### src/rtl/vdec_hs_pkg.sv
// Shared types and helpers for the HS-SCCH candidate sequencer.
// Holds the FSM encoding, SER width and the candidate search helpers.
package vdec_hs_pkg;

    localparam int NUM_CAND = 4;
    localparam int CAND_W   = 2;
    localparam int SER_W    = 7;
    localparam int ADDR_W   = 10;

    localparam logic [SER_W-1:0] SER_MAX = 7'h7F;

    typedef enum logic [2:0] {
        S_IDLE,
        S_LAUNCH,
        S_WAIT,
        S_JUDGE,
        S_DONE
    } state_t;

    // Returns {valid, idx} of the lowest enabled candidate above cur
    // (or at cur when incl is set).
    function automatic logic [CAND_W:0] next_cand(
        input logic [NUM_CAND-1:0] mask,
        input logic [CAND_W-1:0]   cur,
        input logic                incl
    );
        logic              v;
        logic [CAND_W-1:0] idx;
        v   = 1'b0;
        idx = '0;
        for (int i = NUM_CAND - 1; i >= 0; i--) begin
            if (mask[i] && (i > int'(cur) || (incl && i == int'(cur)))) begin
                v   = 1'b1;
                idx = CAND_W'(i);
            end
        end
        return {v, idx};
    endfunction

    function automatic logic [ADDR_W-1:0] cand_addr(
        input logic [ADDR_W-1:0] base,
        input logic [ADDR_W-1:0] stride,
        input logic [CAND_W-1:0] k
    );
        return base + stride * {{(ADDR_W-CAND_W){1'b0}}, k};
    endfunction

endpackage

### src/rtl/vdec_hs_scch_rank.sv
// Best/second-best SER update for one captured candidate result.
module vdec_hs_scch_rank
    import vdec_hs_pkg::*;
(
    input  logic [6:0] best,
    input  logic [6:0] second,
    input  logic [1:0] best_idx,
    input  logic [6:0] ser_acc,
    input  logic [1:0] k,
    output logic [6:0] best_nxt,
    output logic [6:0] second_nxt,
    output logic [1:0] best_idx_nxt
);

    // Strict compares so ties keep the earlier (lower) candidate.
    always_comb begin
        best_nxt     = best;
        second_nxt   = second;
        best_idx_nxt = best_idx;
        if (ser_acc < best) begin
            second_nxt   = best;
            best_nxt     = ser_acc;
            best_idx_nxt = k;
        end else if (ser_acc < second) begin
            second_nxt = ser_acc;
        end
    end

endmodule

### src/rtl/vdec_hs_scch.sv
// HS-SCCH candidate sequencer: runs SER per enabled candidate, ranks
// the results and issues the detection verdict.
module vdec_hs_scch_sel
    import vdec_hs_pkg::*;
#(
    parameter int TIMEOUT_CYC = 255
) (
    input  logic       clk,
    input  logic       rst_n,
    input  logic       start,
    output logic       busy,
    output logic       done,
    input  logic [3:0] cand_mask,
    input  logic [9:0] sys_base,
    input  logic [9:0] sys_stride,
    input  logic [6:0] ser_thr,
    input  logic [6:0] margin_thr,
    output logic       ser_start,
    output logic [9:0] ser_base_sys,
    output logic [1:0] ser_cand_idx,
    input  logic       ser_done,
    input  logic [6:0] ser_acc,
    output logic       found,
    output logic [1:0] det_idx,
    output logic [6:0] det_ser,
    output logic       err
);

    localparam logic [7:0] WDOG_LAST = 8'(TIMEOUT_CYC - 1);

    state_t     state;
    logic [3:0] mask_r;
    logic [9:0] base_r;
    logic [9:0] stride_r;
    logic [6:0] thr_r;
    logic [6:0] margin_r;
    logic [6:0] best_r;
    logic [6:0] second_r;
    logic [1:0] best_idx_r;
    logic [1:0] k_r;
    logic [7:0] wdog;

    logic [2:0] first;
    logic [2:0] nxt;
    logic [6:0] best_nxt;
    logic [6:0] second_nxt;
    logic [1:0] best_idx_nxt;
    logic [6:0] gap;
    logic       judge;

    assign first = next_cand(cand_mask, 2'd0, 1'b1);
    assign nxt   = next_cand(mask_r, k_r, 1'b0);
    assign gap   = second_r - best_r;
    assign judge = (mask_r != 4'd0) && (best_r <= thr_r)
                   && (gap >= margin_r);
    assign busy  = (state != S_IDLE) || start;

    vdec_hs_scch_rank u_rank (
        .best         (best_r),
        .second       (second_r),
        .best_idx     (best_idx_r),
        .ser_acc      (ser_acc),
        .k            (k_r),
        .best_nxt     (best_nxt),
        .second_nxt   (second_nxt),
        .best_idx_nxt (best_idx_nxt)
    );

    always_ff @(posedge clk or negedge rst_n) begin
        if (!rst_n) begin
            state        <= S_IDLE;
            mask_r       <= '0;
            base_r       <= '0;
            stride_r     <= '0;
            thr_r        <= '0;
            margin_r     <= '0;
            best_r       <= '0;
            second_r     <= '0;
            best_idx_r   <= '0;
            k_r          <= '0;
            wdog         <= '0;
            done         <= 1'b0;
            ser_start    <= 1'b0;
            ser_base_sys <= '0;
            ser_cand_idx <= '0;
            found        <= 1'b0;
            det_idx      <= '0;
            det_ser      <= '0;
            err          <= 1'b0;
        end else begin
            ser_start <= 1'b0;
            done      <= 1'b0;
            case (state)
                S_IDLE: begin
                    if (start) begin
                        mask_r     <= cand_mask;
                        base_r     <= sys_base;
                        stride_r   <= sys_stride;
                        thr_r      <= ser_thr;
                        margin_r   <= margin_thr;
                        best_r     <= SER_MAX;
                        second_r   <= SER_MAX;
                        best_idx_r <= '0;
                        err        <= 1'b0;
                        found      <= 1'b0;
                        if (first[2]) begin
                            k_r          <= first[1:0];
                            ser_cand_idx <= first[1:0];
                            ser_base_sys <= cand_addr(sys_base, sys_stride,
                                                      first[1:0]);
                            ser_start    <= 1'b1;
                            state        <= S_LAUNCH;
                        end else begin
                            state <= S_JUDGE;
                        end
                    end
                end
                S_LAUNCH: begin
                    wdog  <= '0;
                    state <= S_WAIT;
                end
                S_WAIT: begin
                    if (ser_done) begin
                        best_r     <= best_nxt;
                        second_r   <= second_nxt;
                        best_idx_r <= best_idx_nxt;
                        if (nxt[2]) begin
                            k_r          <= nxt[1:0];
                            ser_cand_idx <= nxt[1:0];
                            ser_base_sys <= cand_addr(base_r, stride_r,
                                                      nxt[1:0]);
                            ser_start    <= 1'b1;
                            state        <= S_LAUNCH;
                        end else begin
                            state <= S_JUDGE;
                        end
                    end else if (wdog == WDOG_LAST) begin
                        // SER counter never answered: abort without a verdict
                        err     <= 1'b1;
                        found   <= 1'b0;
                        det_idx <= best_idx_r;
                        det_ser <= best_r;
                        done    <= 1'b1;
                        state   <= S_DONE;
                    end else begin
                        wdog <= wdog + 8'd1;
                    end
                end
                S_JUDGE: begin
                    found   <= judge;
                    det_idx <= best_idx_r;
                    det_ser <= best_r;
                    done    <= 1'b1;
                    state   <= S_DONE;
                end
                S_DONE: begin
                    state <= S_IDLE;
                end
                default: begin
                    state <= S_IDLE;
                end
            endcase
        end
    end

endmodule

### config.mk
export PLATFORM = asap7
export DESIGN_NAME = vdec_hs_scch_sel
export DESIGN_NICKNAME = d
export VERILOG_FILES = /design/src/rtl/vdec_hs_pkg.sv /design/src/rtl/vdec_hs_scch_rank.sv /design/src/rtl/vdec_hs_scch.sv
export SDC_FILE = /design/constraint.sdc
export NUM_CORES = 1
export LEC_CHECK = 0
export BUFFER_PORTS_ARGS = -buffer_cell BUFx4_ASAP7_75t_R
export CORE_MARGIN = 1.2
export CORE_UTILIZATION = 50
export CORNER = BC
export DETAILED_ROUTE_END_ITERATION = 7
export PLACE_DENSITY_LB_ADDON = 0.25
export SYNTH_ARGS = -nofsm -noshare
export SYNTH_HDL_FRONTEND = slang
export SYNTH_SLANG_ARGS = --single-unit
### constraint.sdc
# times in ps, capacitances in fF
create_clock -name clk -period 790 [get_ports clk]
set_input_delay 118.5 -clock clk [delete_from_list [all_inputs] [get_ports clk]]
set_output_delay 118.5 -clock clk [all_outputs]
set_load 5 [all_outputs]
* After elaboration in Yosys (flattened, before gate mapping)
Index checks and enable logic that the tools add are counted.
** Word-level totals
- Register bits after elaboration :: 90
- Word-level logic and storage cells :: 133
** Operators by class
- Add/subtract/negate cells :: 4
- $mul :: 2
- $lt $le $gt $ge :: 7
- Equality and inequality tests :: 14
- Multiplexer cells :: 66
- Reductions and logical operators :: 22
** Operators with widths (count)
- $mux 7 :: 8
- $pmux 7 s2 :: 3
- $mux 10 :: 4
- $mux 2 :: 18
- $add 10x10->10 :: 2
- $mul 10x2->10 :: 2
- $pmux 10 s2 :: 1
- $mux 1 :: 18
- $mux 8 :: 2
- $pmux 8 s2 :: 1
- $reduce_and 4->1 :: 4
- $lt 7x7->1 :: 2
- $ne 2x2->1 const B :: 7
- $pmux 2 s2 :: 3
- $pmux 3 s4 :: 1
- $mux 3 :: 3
- $add 8x1->8 const B :: 1
- $eq 8x8->1 const B :: 1
- $ge 7x7->1 :: 1
- $le 7x7->1 :: 1
- $sub 7x7->7 :: 1
- $eq 3x2->1 const B :: 2
- $pmux 1 s2 :: 3
- $reduce_and 3->1 :: 2
- other kinds (15) :: 24

* Longest topological paths before layout
Gate-level depths: netlist (run 1).
- Depth after elaboration :: 10
- Mapped depth :: 17
- Depth with buffers taken out :: 17

* Modules after synthesis
A second synthesis (run 1) with hierarchy kept.
** Unflattened totals
- Cell total of the unflattened synthesis :: 747
- Area total of the unflattened synthesis :: 98.109 sq um
** By module, submodules not included
- vdec_hs_scch_sel :: times used 1, cells each 659, area an instance 88.996 sq um
- vdec_hs_scch_rank :: times used 1, cells each 88, area an instance 9.112 sq um

* Least setup slack after synthesis (run 1)
OpenSTA, ideal clock, no wires.
- Path type :: input -> register
- Start :: in cand_mask[2]
- End :: reg ser_base_sys[9]
- Arrival time :: 461.3 ps
- Setup slack :: 314.0 ps
- Cell stages on the path :: 17
- Buffers on the path :: 0
- Cells stage by stage :: INVx1 -> AO21x1 -> AND2x2 -> NAND2x1 -> FAx1 -> INVx1 -> FAx1 -> MAJx2 -> MAJx2 -> MAJx2 -> AOI21x1 -> MAJx2 -> MAJx2 -> XNOR2x2 -> NAND2x1 -> OA211x2 -> AO21x1
** On the way
- Cells in the longest elaborated chain, start to end :: 8
- Elaborated cells on any way between the ends :: 13
- Classes of those cells :: 1 x add/sub; 1 x mul; 1 x eq/ne; 9 x mux; 1 x reduce/logical
** RTL lines
- from (decl) :: RTL line vdec_hs_scch.sv:13 : input logic [3:0] cand_mask,
- $mux 2 (3 in series) :: RTL line vdec_hs_pkg.sv:32 : if (mask[i] && (i > int'(cur) || (incl && i == int'(cur)))) begin
- $mul 10x2->10 :: RTL line vdec_hs_pkg.sv:45 : return base + stride * {{(ADDR_W-CAND_W){1'b0}}, k};
- $add 10x10->10 :: RTL line vdec_hs_pkg.sv:45
- $mux 10 :: RTL line vdec_hs_scch.sv:106 : if (first[2]) begin
- $mux 10 :: RTL line vdec_hs_scch.sv:95 : if (start) begin
- $pmux 10 s2 :: RTL line vdec_hs_scch.sv:93 : case (state)
- to (signal assigned) :: RTL line vdec_hs_scch.sv:109 : ser_base_sys <= cand_addr(sys_base, sys_stride,
- to (signal assigned) :: RTL line vdec_hs_scch.sv:130 : ser_base_sys <= cand_addr(base_r, stride_r,
- to (decl) :: RTL line vdec_hs_scch.sv:19 : output logic [9:0] ser_base_sys,
Parallel ways exist; a longest one is shown, timed or not. The select of a mux whose other input is x is not followed.
A chain may end at the register's enable or synchronous reset.

* Worst setup path after layout (run 1)
Ends and elaborated chain as after synthesis.

==> results of run 1 <==
==> routing by layer <==
layer,vias up,track usage (%)
M7,-,0
M6,0,0
M5,2,2.588
M4,54,2.139
M3,380,17.72
M2,3542,22.04
M1,2356,-
==> power breakdown <==
part | leakage (nW) | total [mW] | internal (mW) | switching (mW)
sequential | 10.5 | 0.359 | 0.276 | 0.0829
combinational | 47.4 | 0.859 | 0.441 | 0.418
clock | 1.54 | 0.115 | 0.0524 | 0.0630
total | 59.5 | 1.33 | 0.769 | 0.564
==> logic make-up (layout without fill, tap and decap cells) <==
group / after synthesis / after routing / share of synthesized area, %
xor+xnor: 45 / 45 / 8.087
flops: 90 / 90 / 38.15
simple gates: 205 / 205 / 20.38
compound gates: 149 / 149 / 17.66
buf+inv: 110 / 179 / 6.196
other cells: 1 / 90 / 0.04892
fa+ha+maj: 54 / 54 / 9.473
==> worst register-to-register path, stage by stage, from the launching register on <==
cell	delay (ps)
DFFASRHQNx1	69
AO32x1	47
OR2x2	41
NOR2x1	17
FAx1	71
MAJx2	36
MAJx2	23
MAJx2	21
MAJx2	23
MAJx2	22
MAJx2	20
XNOR2x2	21
OA211x2	18
AO21x1	12
==> metrics by stage <==
step	power (mW)	hold WS [ps]	instance area, sq um	util, %
after floorplan	1.105	38.04	93.31	-
after global placement	1.211	39.43	102.1	59.33
after detailed placement	1.221	39.88	102.1	59.33
after CTS	1.335	39.90	104.3	60.57
after global routing	1.379	41.32	104.3	60.57
final	1.333	39.31	104.3	60.57
==> flip-flops by register name, indices dropped and copies added (netlist names) <==
name	count
base_r	10
best_idx_r	2
best_r	7
det_idx	2
det_ser	7
done	1
err	1
found	1
k_r	2
margin_r	7
mask_r	4
second_r	7
ser_base_sys	10
ser_start	1
state	3
stride_r	10
thr_r	7
wdog	8
==> how the worst min path moves through the flow <==
stage	startpoint	cells after the start	slack, ps	to
3_5_place_dp	ser_base_sys[3]	1	40	ser_base_sys[3]
3_3_place_gp	best_idx_r[0]	1	39	best_idx_r[0]
2_1_floorplan	ser_base_sys[0]	1	38	ser_base_sys[0]
5_1_grt	err	1	41	err
6_report	ser_base_sys[3]	1	39	ser_base_sys[3]
4_1_cts	ser_base_sys[3]	1	40	ser_base_sys[3]
==> area by class of cell <==
| cell class | count | area, sq um |
|---|---|---|
| Timing Repair Buffer | 75 | 7.640 |
| Tie cell | 90 | 3.937 |
| Multi-Input combinational cell | 453 | 49.72 |
| Clock buffer | 13 | 1.575 |
| Clock inverter | 3 | 0.5540 |
| Inverter | 88 | 3.937 |
| Sequential cell | 90 | 34.12 |
| Fill cell | 948 | 67.88 |
| Tap cell | 96 | 2.799 |
==> synth_stat cells <==
cell / number / area (sq um)
AND2x2: 24 / 2.100
AND3x1: 29 / 2.537
AND4x1: 6 / 0.6124
AND5x1: 1 / 0.1166
AO21x1: 63 / 5.511
AO21x2: 1 / 0.1021
AO221x1: 6 / 0.8748
AO222x2: 1 / 0.1750
AO22x1: 1 / 0.1312
AO32x1: 3 / 0.3499
AOI21x1: 12 / 1.400
AOI221x1: 1 / 0.2041
BUFx2: 22 / 1.604
DFFASRHQNx1: 90 / 34.12
FAx1: 19 / 3.878
INVx1: 85 / 3.718
INVx2: 1 / 0.05832
INVx3: 1 / 0.07290
INVx4: 1 / 0.08748
MAJx2: 35 / 4.593
NAND2x1: 34 / 2.974
NOR2x1: 55 / 4.811
OA211x2: 15 / 1.750
OA21x2: 30 / 3.062
OA221x2: 1 / 0.2333
OA22x2: 4 / 0.5832
OA31x2: 1 / 0.2187
OAI21x1: 9 / 1.050
OAI22x1: 1 / 0.1458
OR2x2: 16 / 1.400
OR3x1: 29 / 2.537
OR3x2: 1 / 0.1021
OR4x1: 9 / 0.9185
OR5x1: 1 / 0.1166
TIEHIx1: 1 / 0.04374
XNOR2x1: 1 / 0.1750
XNOR2x2: 31 / 4.972
XOR2x2: 13 / 2.085
==> results.txt, run 1 <==
----------------------------------------------------
[Timing]
  Transition time of the tightest slew-check pin ... approximately 220 ps
  Clock skew ... roughly 3.6 ps
  RSZ-0062 raised after global routing ... no
  Max Slew Vio Count ... 0
  Setup Total Neg Slack ... 0 ps
  Period utilisation layout ... between 60% and 70%
  Achievable frequency ... roughly 2.1 GHz
  Post-route setup slack ... 314.1 ps
  Final critical path time including I/O delays and setup ... ~480 ps
  Total setup violations reported at the end of the flow ... 0
  Number of hold-slack violations in the final timing report ... 0
  Slew headroom ... between 30% and 40%

[Worst setup path]
  Critical-path cell list ... BUFx4, INVx1, AO21x1, AND2x2, NAND2x1, FAx1, INVx1, FAx1, MAJx2, MAJx2, MAJx2, AOI21x1, MAJx2, MAJx2, XNOR2x2, NAND2x1, OA211x2, AO21x1
  Crit Path Class ... in -> reg
  Buffers and inverters on the worst path ... 3
  Startpoint of the worst register-to-register path ... k_r[0]
  End of the critical path ... ser_base_sys[9]
  Worst-case reg-to-reg path depth ... 13
  Crit path DAT ... 511 ps
  CP max stage cell ... FAx1
  CP most frequent cell ... MAJx2
  Setup crit start ... cand_mask[2]
  Reg-to-Reg End ... ser_base_sys[9]
  Maximum cell stage delay along the critical path ... approximately 59 ps
  WP depth ... 18
  Critical Path Source Type ... primary input
  Flop-to-flop setup slack ... roughly 340 ps
  Worst EP required ... slightly above 800 ps
  Biggest fanout along the worst timing path ... 7
  Family of cells with the greatest summed delay on the critical path ... adder cells
  Endpoint class of the critical path ... flop

[Floorplanning]
  Core region area ... around 170 sq um
  Die area ... around 250 sq um
  Width of the die ... roughly 16 um
  Initial standard-cell utilization of the core ... 51.94%
  Std cell rows ... 48
  Floorplan die height ... roughly 16 um
  IO Pins ... 75

[Drt]
  Detail-routed via count per cell ... roughly 7
  Top layer used by detailed routing ... M6
  First-pass iteration count of the detailed router ... 4
  Routed M4 length ... a little over 200 um
  Number of DRC violations after detailed-routing iteration 0 ... approximately 130
  Wl on M2 ... about 680 um
  Routed wire length per instance ... around 2 um
  WL M3 ... 879 um
  Routed Wire Length ... roughly 1800 um
  Via Count ... about 6300
  Remaining number of nets flagged by the antenna check after routing ... 0
  DRC violation count after routing ... 0

[Placement]
  Final GP Congestion ... ~0.57
  Post-place setup slack ... approximately 270 ps
  Number of placed instances, taps included ... approximately 900
  Number of port buffers ... between 70 and 80
  Post-detail-place hpwl ... between 1000 and 1500 um

[Clock tree]
  Clock latency on the worst-skew pair ... ~50 ps
  Hold-fix buffers, CTS ... 0
  Longest Clk Path Bufs ... 2
  Number of clock buffers inserted by TritonCTS ... 9
  Deepest level of the CTS H-tree ... 3
  Clock sink total ... 90
  CTS tree ... built
  Post-CTS clock slew at the launch and capture registers of the worst setup and hold paths ... 20 ps
  Post-CTS Setup Inserts ... 0
  Post-cts sizing count ... 0
  CTS root buffer ... BUFx4

[Cells and area]
  Post-layout nets ... 875
  Final non-filler cell total ... around 900
  Synth-to-Final Area Change ... 16.62%
  Fraction of layout cells with a size suffix above 1 ... 32.88%
  Total inserted antenna cells ... 0
  Commonest non-fill, non-tap cells in the layout ... DFFASRHQNx1, TIEHIx1, INVx1

[Logic synthesis]
  Register area share after synthesis ... between 30% and 40%
  Synth Area per Inst ... roughly 0.14 sq um
  Number of library cell types mapped by synthesis ... 38
  Synth Warn # ... 1
  Cell count after synthesis ... 654
  Synth Cell Area ... between 80 and 90 sq um
  Register bit total from synthesis ... 90

[Power]
  Leakage Power ... around 59 nW
  Worst VDD drop ... around 0.0028 V
  Power density over cell area ... 12790 nW/um^2

[Run status]
  Outcome ... finished clean

[Min path]
  Worst min path class ... reg -> reg

[Global route]
  First-pass GRT wire length ... roughly 2900 um
  Maximum number of pins on one net before global-route repair ... 91
  Number of global-route vias before repair ... between 5000 and 6000
  Global-route congestion overflow total ... 0
  Gr usage total ... ~9.1%

[Job]
  Maximum capacitance violations ... 0

----------------------------------------------------
Note: power is estimated with default switching activity, not from simulation.
==> inputs of run 2 (changes only) <==
ABC_AREA = 1   (was default)
clock period = 390 ps   (was 790 ps; I/O delays follow)
==> run 2 against run 1 <==
  * Flip-flop and latch count unchanged
  * Cell count up 15%
  * First-iteration DRC count rose by 45%
  * Clock skew increased by 0.88 ps
==> results.txt, run 2 <==
----------------------------------------------------
[Run status]
  Outcome ... finished clean

[Logic synthesis]
  Proportion of synthesized flip-flops having asynchronous set or reset ... 100.0% (unchanged)
  Main combinational cell family by area after synthesis ... simple AND/OR/NAND/NOR gates
  Number of library cell types mapped by synthesis ... 43 (+13%)
  Register bit total from synthesis ... 90 (unchanged)
  Most frequently used cell type in the post-synthesis netlist ... INVx1
  Dominant cells by area after synthesis ... DFFASRHQNx1, AO21x1, INVx1
  Synthesized-area fraction occupied by adder cells ... 4.868% (-4.6 points)
  Parity-gate share of the synthesized area counting xor and xnor cells ... 4.777% (-3.3 points)
  Cell count after synthesis ... 764 (+17%)
  Synth Cell Area ... 95.83 sq um (+7.2%)
  Flip-flop cell with the highest count after synthesis ... DFFASRHQNx1
  Synth Warn # ... 1 (unchanged)
  Synth Area per Inst ... 0.1254 sq um (-8.3%)
  Complex-gate fraction of the synthesized area ... 21.34% (+3.7 points)
  Cell accounting for the most synthesized area ... DFFASRHQNx1
  Simple-gate share of the synthesized area ... 23.73% (+3.4 points)
  Most frequent cells after synthesis ... INVx1, AO21x1, DFFASRHQNx1
  Register area share after synthesis ... 35.60% (-2.6 points)
  Area share of the leading cell type in the synthesized netlist ... 35.60% (-2.6 points)

[Worst setup path]
  CP max stage cell ... DFFASRHQNx1
  Critical Path Source Type ... flop
  Setup crit start ... k_r[1]
  Maximum cell stage delay along the critical path ... 55 ps (-4 ps)
  Crit path DAT ... 408 ps (-103 ps)
  Worst EP required ... 426 ps (-400 ps)
  Biggest fanout along the worst timing path ... 5 (-2)
  Critical-path cell list ... BUFx3, NAND3x2, NAND2x2, INVx3, NAND2x1, FAx1, INVx1, FAx1, NAND3x1, NAND2x1, AOI21x1, INVx1, AOI21x1, OA21x2, MAJx2, XOR2x1, NAND2x1, AOI22x1
  Buffers and inverters on the worst path ... 4 (+1)
  Startpoint of the worst register-to-register path ... k_r[1]
  Family of cells with the greatest summed delay on the critical path ... simple AND/OR/NAND/NOR gates
  Crit Path Class ... reg -> reg
  Endpoint class of the critical path ... flop
  CP most frequent cell ... NAND2x1

[Global route]
  Global-route congestion overflow total ... 0 (unchanged)
  Maximum number of pins on one net before global-route repair ... 91 (unchanged)
  Number of global-route vias before repair ... 6178 (+5.8%)
  Gr usage total ... 9.169% (+0.084 points)
  First-pass GRT wire length ... 3104 um (+6.2%)

[Placement]
  Final GP Congestion ... 0.5679 (+0.30%)
  Post-detail-place hpwl ... 1498 um (+7.2%)
  Cell Area, Placed ... 109.7 sq um (+7.4%)
  Number of placed instances, taps included ... 1019 (+14%)
  Number of port buffers ... 74 (unchanged)
  Post-place setup slack ... -6.825 ps (-275.1 ps)

[Floorplanning]
  Core region area ... 185.9 sq um (+8.0%)
  Floorplan die height ... 16.24 um (+3.0%)
  Width of the die ... 16.24 um (+3.0%)
  Initial standard-cell utilization of the core ... 51.55% (-0.39 points)
  Std cell rows ... 50 (+4.2%)
  Die area ... 263.9 sq um (+6.1%)
  IO Pins ... 75 (unchanged)

[Cells and area]
  Regs by FF count ... base_r x10, ser_base_sys x10, stride_r x10
  Most common cell after layout, fill and taps aside ... INVx1
  Final non-filler cell total ... 1040 (+15%)
  Commonest non-fill, non-tap cells in the layout ... INVx1, AO21x1, DFFASRHQNx1, TIEHIx1, BUFx4
  Post-layout nets ... 1003 (+15%)
  Post-Layout Inst Area ... 112.7 sq um (+8.0%)
  Fraction of layout cells with a size suffix above 1 ... 23.19% (-9.7 points)
  Post-layout utilization of the core ... 60.60% (about the same)
  Synth-to-Final Area Change ... 17.56%
  Total inserted antenna cells ... 0 (unchanged)
  Filler Cells Inserted ... 1029 (+8.5%)

[Timing]
  Total setup violations reported at the end of the flow ... 0 (unchanged)
  Clock skew ... 4.456 ps (+0.8786 ps)
  Transition time of the tightest slew-check pin ... 129.5 ps (-85.60 ps)
  Period utilisation layout ... approximately 96%
  Worst hold slack after final layout ... 10.66 ps (-28.66 ps)
  Achievable frequency ... between 2 and 3 GHz
  Number of hold-slack violations in the final timing report ... 0 (unchanged)
  Max Slew Vio Count ... 0 (unchanged)
  Final critical path time including I/O delays and setup ... around 370 ps
  Post-route setup slack ... 17.55 ps (-296.5 ps)
  Slew headroom ... 59.54% (+27 points)
  Setup Total Neg Slack ... 0 ps (unchanged)

[Drt]
  Routed Wire Length ... 1953 um (+7.1%)
  Detail-routed via count per cell ... 6.715 (-3.7%)
  Via Count ... 6984 (+10%)
  DRC violation count after routing ... 0 (unchanged)
  Routed wire length per instance ... 1.878 um (-6.5%)
  First-pass iteration count of the detailed router ... 4 (unchanged)
  Number of DRC violations after detailed-routing iteration 0 ... 193 (+45%)
  Remaining number of nets flagged by the antenna check after routing ... 0 (unchanged)

[Clock tree]
  Longest Clk Path Bufs ... 2 (unchanged)
  Clock sink total ... 90 (unchanged)
  Deepest level of the CTS H-tree ... 3 (unchanged)
  Post-CTS clock slew at the launch and capture registers of the worst setup and hold paths ... 25 ps (+5 ps)
  Number of clock buffers inserted by TritonCTS ... 9 (unchanged)
  CTS tree ... built
  CTS root buffer ... BUFx4
  Clock latency on the worst-skew pair ... 51 ps (about the same)

[Job]
  Maximum capacitance violations ... 0 (unchanged)

[Power]
  Power density over cell area ... 25160 nW/um^2 (+97%)
  Design Power ... 2.835 mW (+110%)
  Leakage Power ... 59.88 nW (+0.71%)
  Worst VDD drop ... 0.006593 V (+130%)

[Min path]
  Worst min path class ... in -> async

----------------------------------------------------
==> run 2: cell types whose count changed after synthesis, sizes merged, moves of 10 or more <==
| cell | before | now |
|---|---|---|
| AND3 | 29 | 58 |
| AO21 | 64 | 92 |
| AOI21 | 12 | 24 |
| AOI22 | 0 | 10 |
| INV | 88 | 158 |
| MAJ | 35 | 6 |
| NAND2 | 34 | 76 |
| NOR2 | 55 | 67 |
| OA21 | 30 | 14 |
| OAI21 | 9 | 27 |
| OR2 | 16 | 1 |
| OR3 | 30 | 1 |
| XNOR2 | 32 | 6 |
==> run 2: timing repair <==
| item | CTS | global route |
|---|---|---|
| setup buffers | 0 | 4 |
| gates resized for setup | 0 | 1 |
| endpoints found under the setup margin | 0 | 1 |
| hold buffers | 0 | 0 |
==> run 2: logic make-up after synthesis <==
kind of cell | after synthesis
compound gates | 195
xor+xnor | 28
fa+ha+maj | 25
simple gates | 242
other cells | 1
flops | 90
buf+inv | 183
==> run 2: layout make-up <==
class	count	area, sq um	share of cell area (%)
tie cells	90	3.937	3.494
well taps	100	2.916	2.588
flip-flops and latches	90	34.12	30.28
repair buffers	96	9.710	8.619
multi-input cells	490	52.56	46.65
clock inverters	5	0.9331	0.8283
clock buffers	11	1.327	1.178
inverters	158	7.159	6.354
==> run 2: routing by layer <==
metal,up-vias,GRT usage (%),wire (um)
M4,54,1.593,206
M3,416,16.54,888
M5,0,2.554,55
M7,-,0,0
M2,3874,24.37,803
M1,2640,-,-
M6,0,0,0
==> run 2: path summary, 6_finish.rpt <==
kind,to,slack [ps],cells past startpoint
setup / recovery,ser_base_sys[9],18,18
hold / removal,stride_r[2],11,1
setup reg to reg,ser_base_sys[9],18,18
hold reg to reg,best_idx_r[0],40,1
max in group asynchronous,wdog[4],287,2
min in group clk,base_r[2],25,2
==> run 2: report_power, final <==
part | switching [mW] | internal [mW] | total (mW)
logic | 1.07 | 0.834 | 1.91
registers | 0.129 | 0.569 | 0.698
clock network | 0.136 | 0.0951 | 0.231
==> inputs of run 3 (changes only) <==
CORE_ASPECT_RATIO = 1.75   (was default)
==> run 3 against run 2 <==
  * Combinational power is essentially flat
  * Clock-buffer cell count is the same
  * Total power up 1.3%
  * Cell count rose by 3.5%
  * Global-route usage up 0.63 points
  * Clock skew is 0.49 ps higher
==> results.txt, run 3 (same netlist as run 2, synthesis figures left out) <==
----------------------------------------------------
[Run status]
  Outcome ... finished clean

[Floorplanning]
  Initial standard-cell utilization of the core ... 50.83% (-0.72 points)
  IO Pins ... 75 (unchanged)
  Width of the die ... 12.87 um (-21%)
  Floorplan die height ... 20.71 um (+28%)
  Die area ... 266.5 sq um (+0.99%)
  Std cell rows ... 67 (+34%)
  Core region area ... 188.5 sq um (+1.4%)

[Power]
  Power density over cell area ... 25320 nW/um^2 (+0.63%)
  Worst VDD drop ... 0.009932 V (+51%)
  Leakage Power ... 59.86 nW (about the same)

[Timing]
  Slew headroom ... 29.01% (-31 points)
  Achievable frequency ... 2.676 GHz (-0.35%)
  Clock skew ... 4.950 ps (+0.4945 ps)
  Post-route setup slack ... 16.25 ps (-1.299 ps)
  Worst hold slack after final layout ... 22.94 ps (+12.28 ps)
  Max Slew Vio Count ... 0 (unchanged)
  Total setup violations reported at the end of the flow ... 0 (unchanged)
  Period utilisation layout ... 95.83% (+0.33 points)
  Setup Total Neg Slack ... 0 ps (unchanged)
  Number of hold-slack violations in the final timing report ... 0 (unchanged)
  Transition time of the tightest slew-check pin ... 227.2 ps (+97.71 ps)
  Final critical path time including I/O delays and setup ... 373.8 ps (+1.299 ps)
  RSZ-0062 raised after global routing ... no

[Worst setup path]
  Critical Path Source Type ... flop
  CP max stage cell ... DFFASRHQNx1
  Maximum cell stage delay along the critical path ... 52 ps (-3 ps)
  Endpoint class of the critical path ... flop
  Worst EP required ... 427 ps (about the same)
  Family of cells with the greatest summed delay on the critical path ... simple AND/OR/NAND/NOR gates
  Biggest fanout along the worst timing path ... 4 (-1)
  Critical-path cell list ... BUFx3, NAND3x2, INVx2, OAI21x1, XOR2x1, XOR2x2, NOR2x2, INVx2, FAx1, NAND3x1, NAND2x1, AOI21x1, INVx1, AOI21x1, OA21x2, MAJx2, XOR2x1, NAND2x1, AOI22x1
  Buffers and inverters on the worst path ... 4 (unchanged)
  Crit path DAT ... 411 ps (+3 ps)
  Crit Path Class ... reg -> reg

[Min path]
  Worst min path class ... in -> reg

[Clock tree]
  Clock latency on the worst-skew pair ... 51 ps (about the same)
  Longest Clk Path Bufs ... 2 (unchanged)
  Number of clock buffers inserted by TritonCTS ... 9 (unchanged)
  CTS root buffer ... BUFx4
  Deepest level of the CTS H-tree ... 3 (unchanged)
  Post-CTS clock slew at the launch and capture registers of the worst setup and hold paths ... 24 ps (about the same)
  CTS tree ... built
  Clock sink total ... 90 (unchanged)

[Cells and area]
  Fraction of layout cells with a size suffix above 1 ... 23.35% (+0.16 points)
  Post-layout utilization of the core ... 60.14% (-0.46 points)
  Post-layout nets ... 1005 (+0.20%)
  Regs by FF count ... base_r x10, ser_base_sys x10, stride_r x10
  Commonest non-fill, non-tap cells in the layout ... INVx1, AO21x1, DFFASRHQNx1, TIEHIx1, BUFx4
  Filler Cells Inserted ... 1081 (+5.1%)
  Synth-to-Final Area Change ... 18.32%
  Most common cell after layout, fill and taps aside ... INVx1
  Total inserted antenna cells ... 0 (unchanged)

[Drt]
  First-pass iteration count of the detailed router ... 4 (unchanged)
  Routed wire length per instance ... 1.944 um (+3.5%)
  Routed Wire Length ... 2092 um (+7.1%)
  WL M3 ... 1272 um (+43%)
  Detail-routed via count per cell ... 6.341 (-5.6%)
  Number of DRC violations after detailed-routing iteration 0 ... 136 (-30%)
  Routed M4 length ... 132 um (-36%)
  Via Count ... 6823 (-2.3%)
  Remaining number of nets flagged by the antenna check after routing ... 0 (unchanged)
  DRC violation count after routing ... 0 (unchanged)
  Wl on M2 ... 628 um (-22%)

[Placement]
  Final GP Congestion ... 0.5394 (-5.0%)
  Post-detail-place hpwl ... 1641 um (+9.6%)
  Post-place setup slack ... 13.50 ps (+20.32 ps)
  Number of port buffers ... 74 (unchanged)

[Global route]
  Maximum number of pins on one net before global-route repair ... 91 (unchanged)
  First-pass GRT wire length ... 3295 um (+6.2%)
  Number of global-route vias before repair ... 6554 (+6.1%)
  Gr usage total ... 9.794% (+0.63 points)
  Global-route congestion overflow total ... 0 (unchanged)

[Job]
  Maximum capacitance violations ... 0 (unchanged)

----------------------------------------------------
run 3: layout make-up:
type	count	area [sq um]	share of cell area [%]
inverters	158	7.159	6.313
tie cells	90	3.937	3.472
clock inverters	5	0.7290	0.6429
well taps	134	3.907	3.446
multi-input cells	490	52.56	46.35
flip-flops and latches	90	34.12	30.09
repair buffers	98	9.652	8.512
clock buffers	11	1.327	1.170
run 3: final timing paths:
kind | startpoint | end | slack, ps | cells after the start
setup / recovery | k_r[0] | ser_base_sys[9] | 16 | 19
hold / removal | ser_thr[1] | thr_r[1] | 23 | 2
setup reg to reg | k_r[0] | ser_base_sys[9] | 16 | 19
min in group asynchronous | rst_n | done | 23 | 1
hold reg to reg | second_r[6] | second_r[6] | 38 | 1
max in group asynchronous | rst_n | stride_r[5] | 297 | 1
run 3: where the power goes:
part | switching [mW] | leakage [nW] | internal, mW | total, mW
Clock | 0.136 | 1.47 | 0.0952 | 0.231
Sequential | 0.128 | 10.3 | 0.570 | 0.698
Combinational | 1.10 | 48.1 | 0.846 | 1.94
run 3: through the flow:
stage | power [mW] | cells | area [sq um]
6_report | 2.871 | 1076 | 113.4
5_1_grt | 2.977 | 1076 | 113.4
4_1_cts | 2.840 | 1069 | 112.7
3_5_place_dp | 2.614 | 1053 | 110.7
3_3_place_gp | 2.600 | 1053 | 110.7
2_1_floorplan | 2.319 | 853 | 99.80
run 3: metal layers:
| metal | part of all wire [%] | vias to the layer above | GRT usage [%] |
|---|---|---|---|
| M1 | - | 2641 | - |
| M2 | 30 | 3835 | 18.05 |
| M3 | 61 | 288 | 24.06 |
| M4 | 6.3 | 59 | 1.879 |
| M5 | 2.8 | 0 | 2.699 |
| M6 | 0 | 0 | 0 |
| M7 | 0 | - | 0 |
run 3: repair_timing:
action,in CTS,in global routing
hold endpoints to repair,0,0
setup buffers,0,7
gates resized for setup,0,1
hold buffers,0,0
endpoints found under the setup margin,0,1
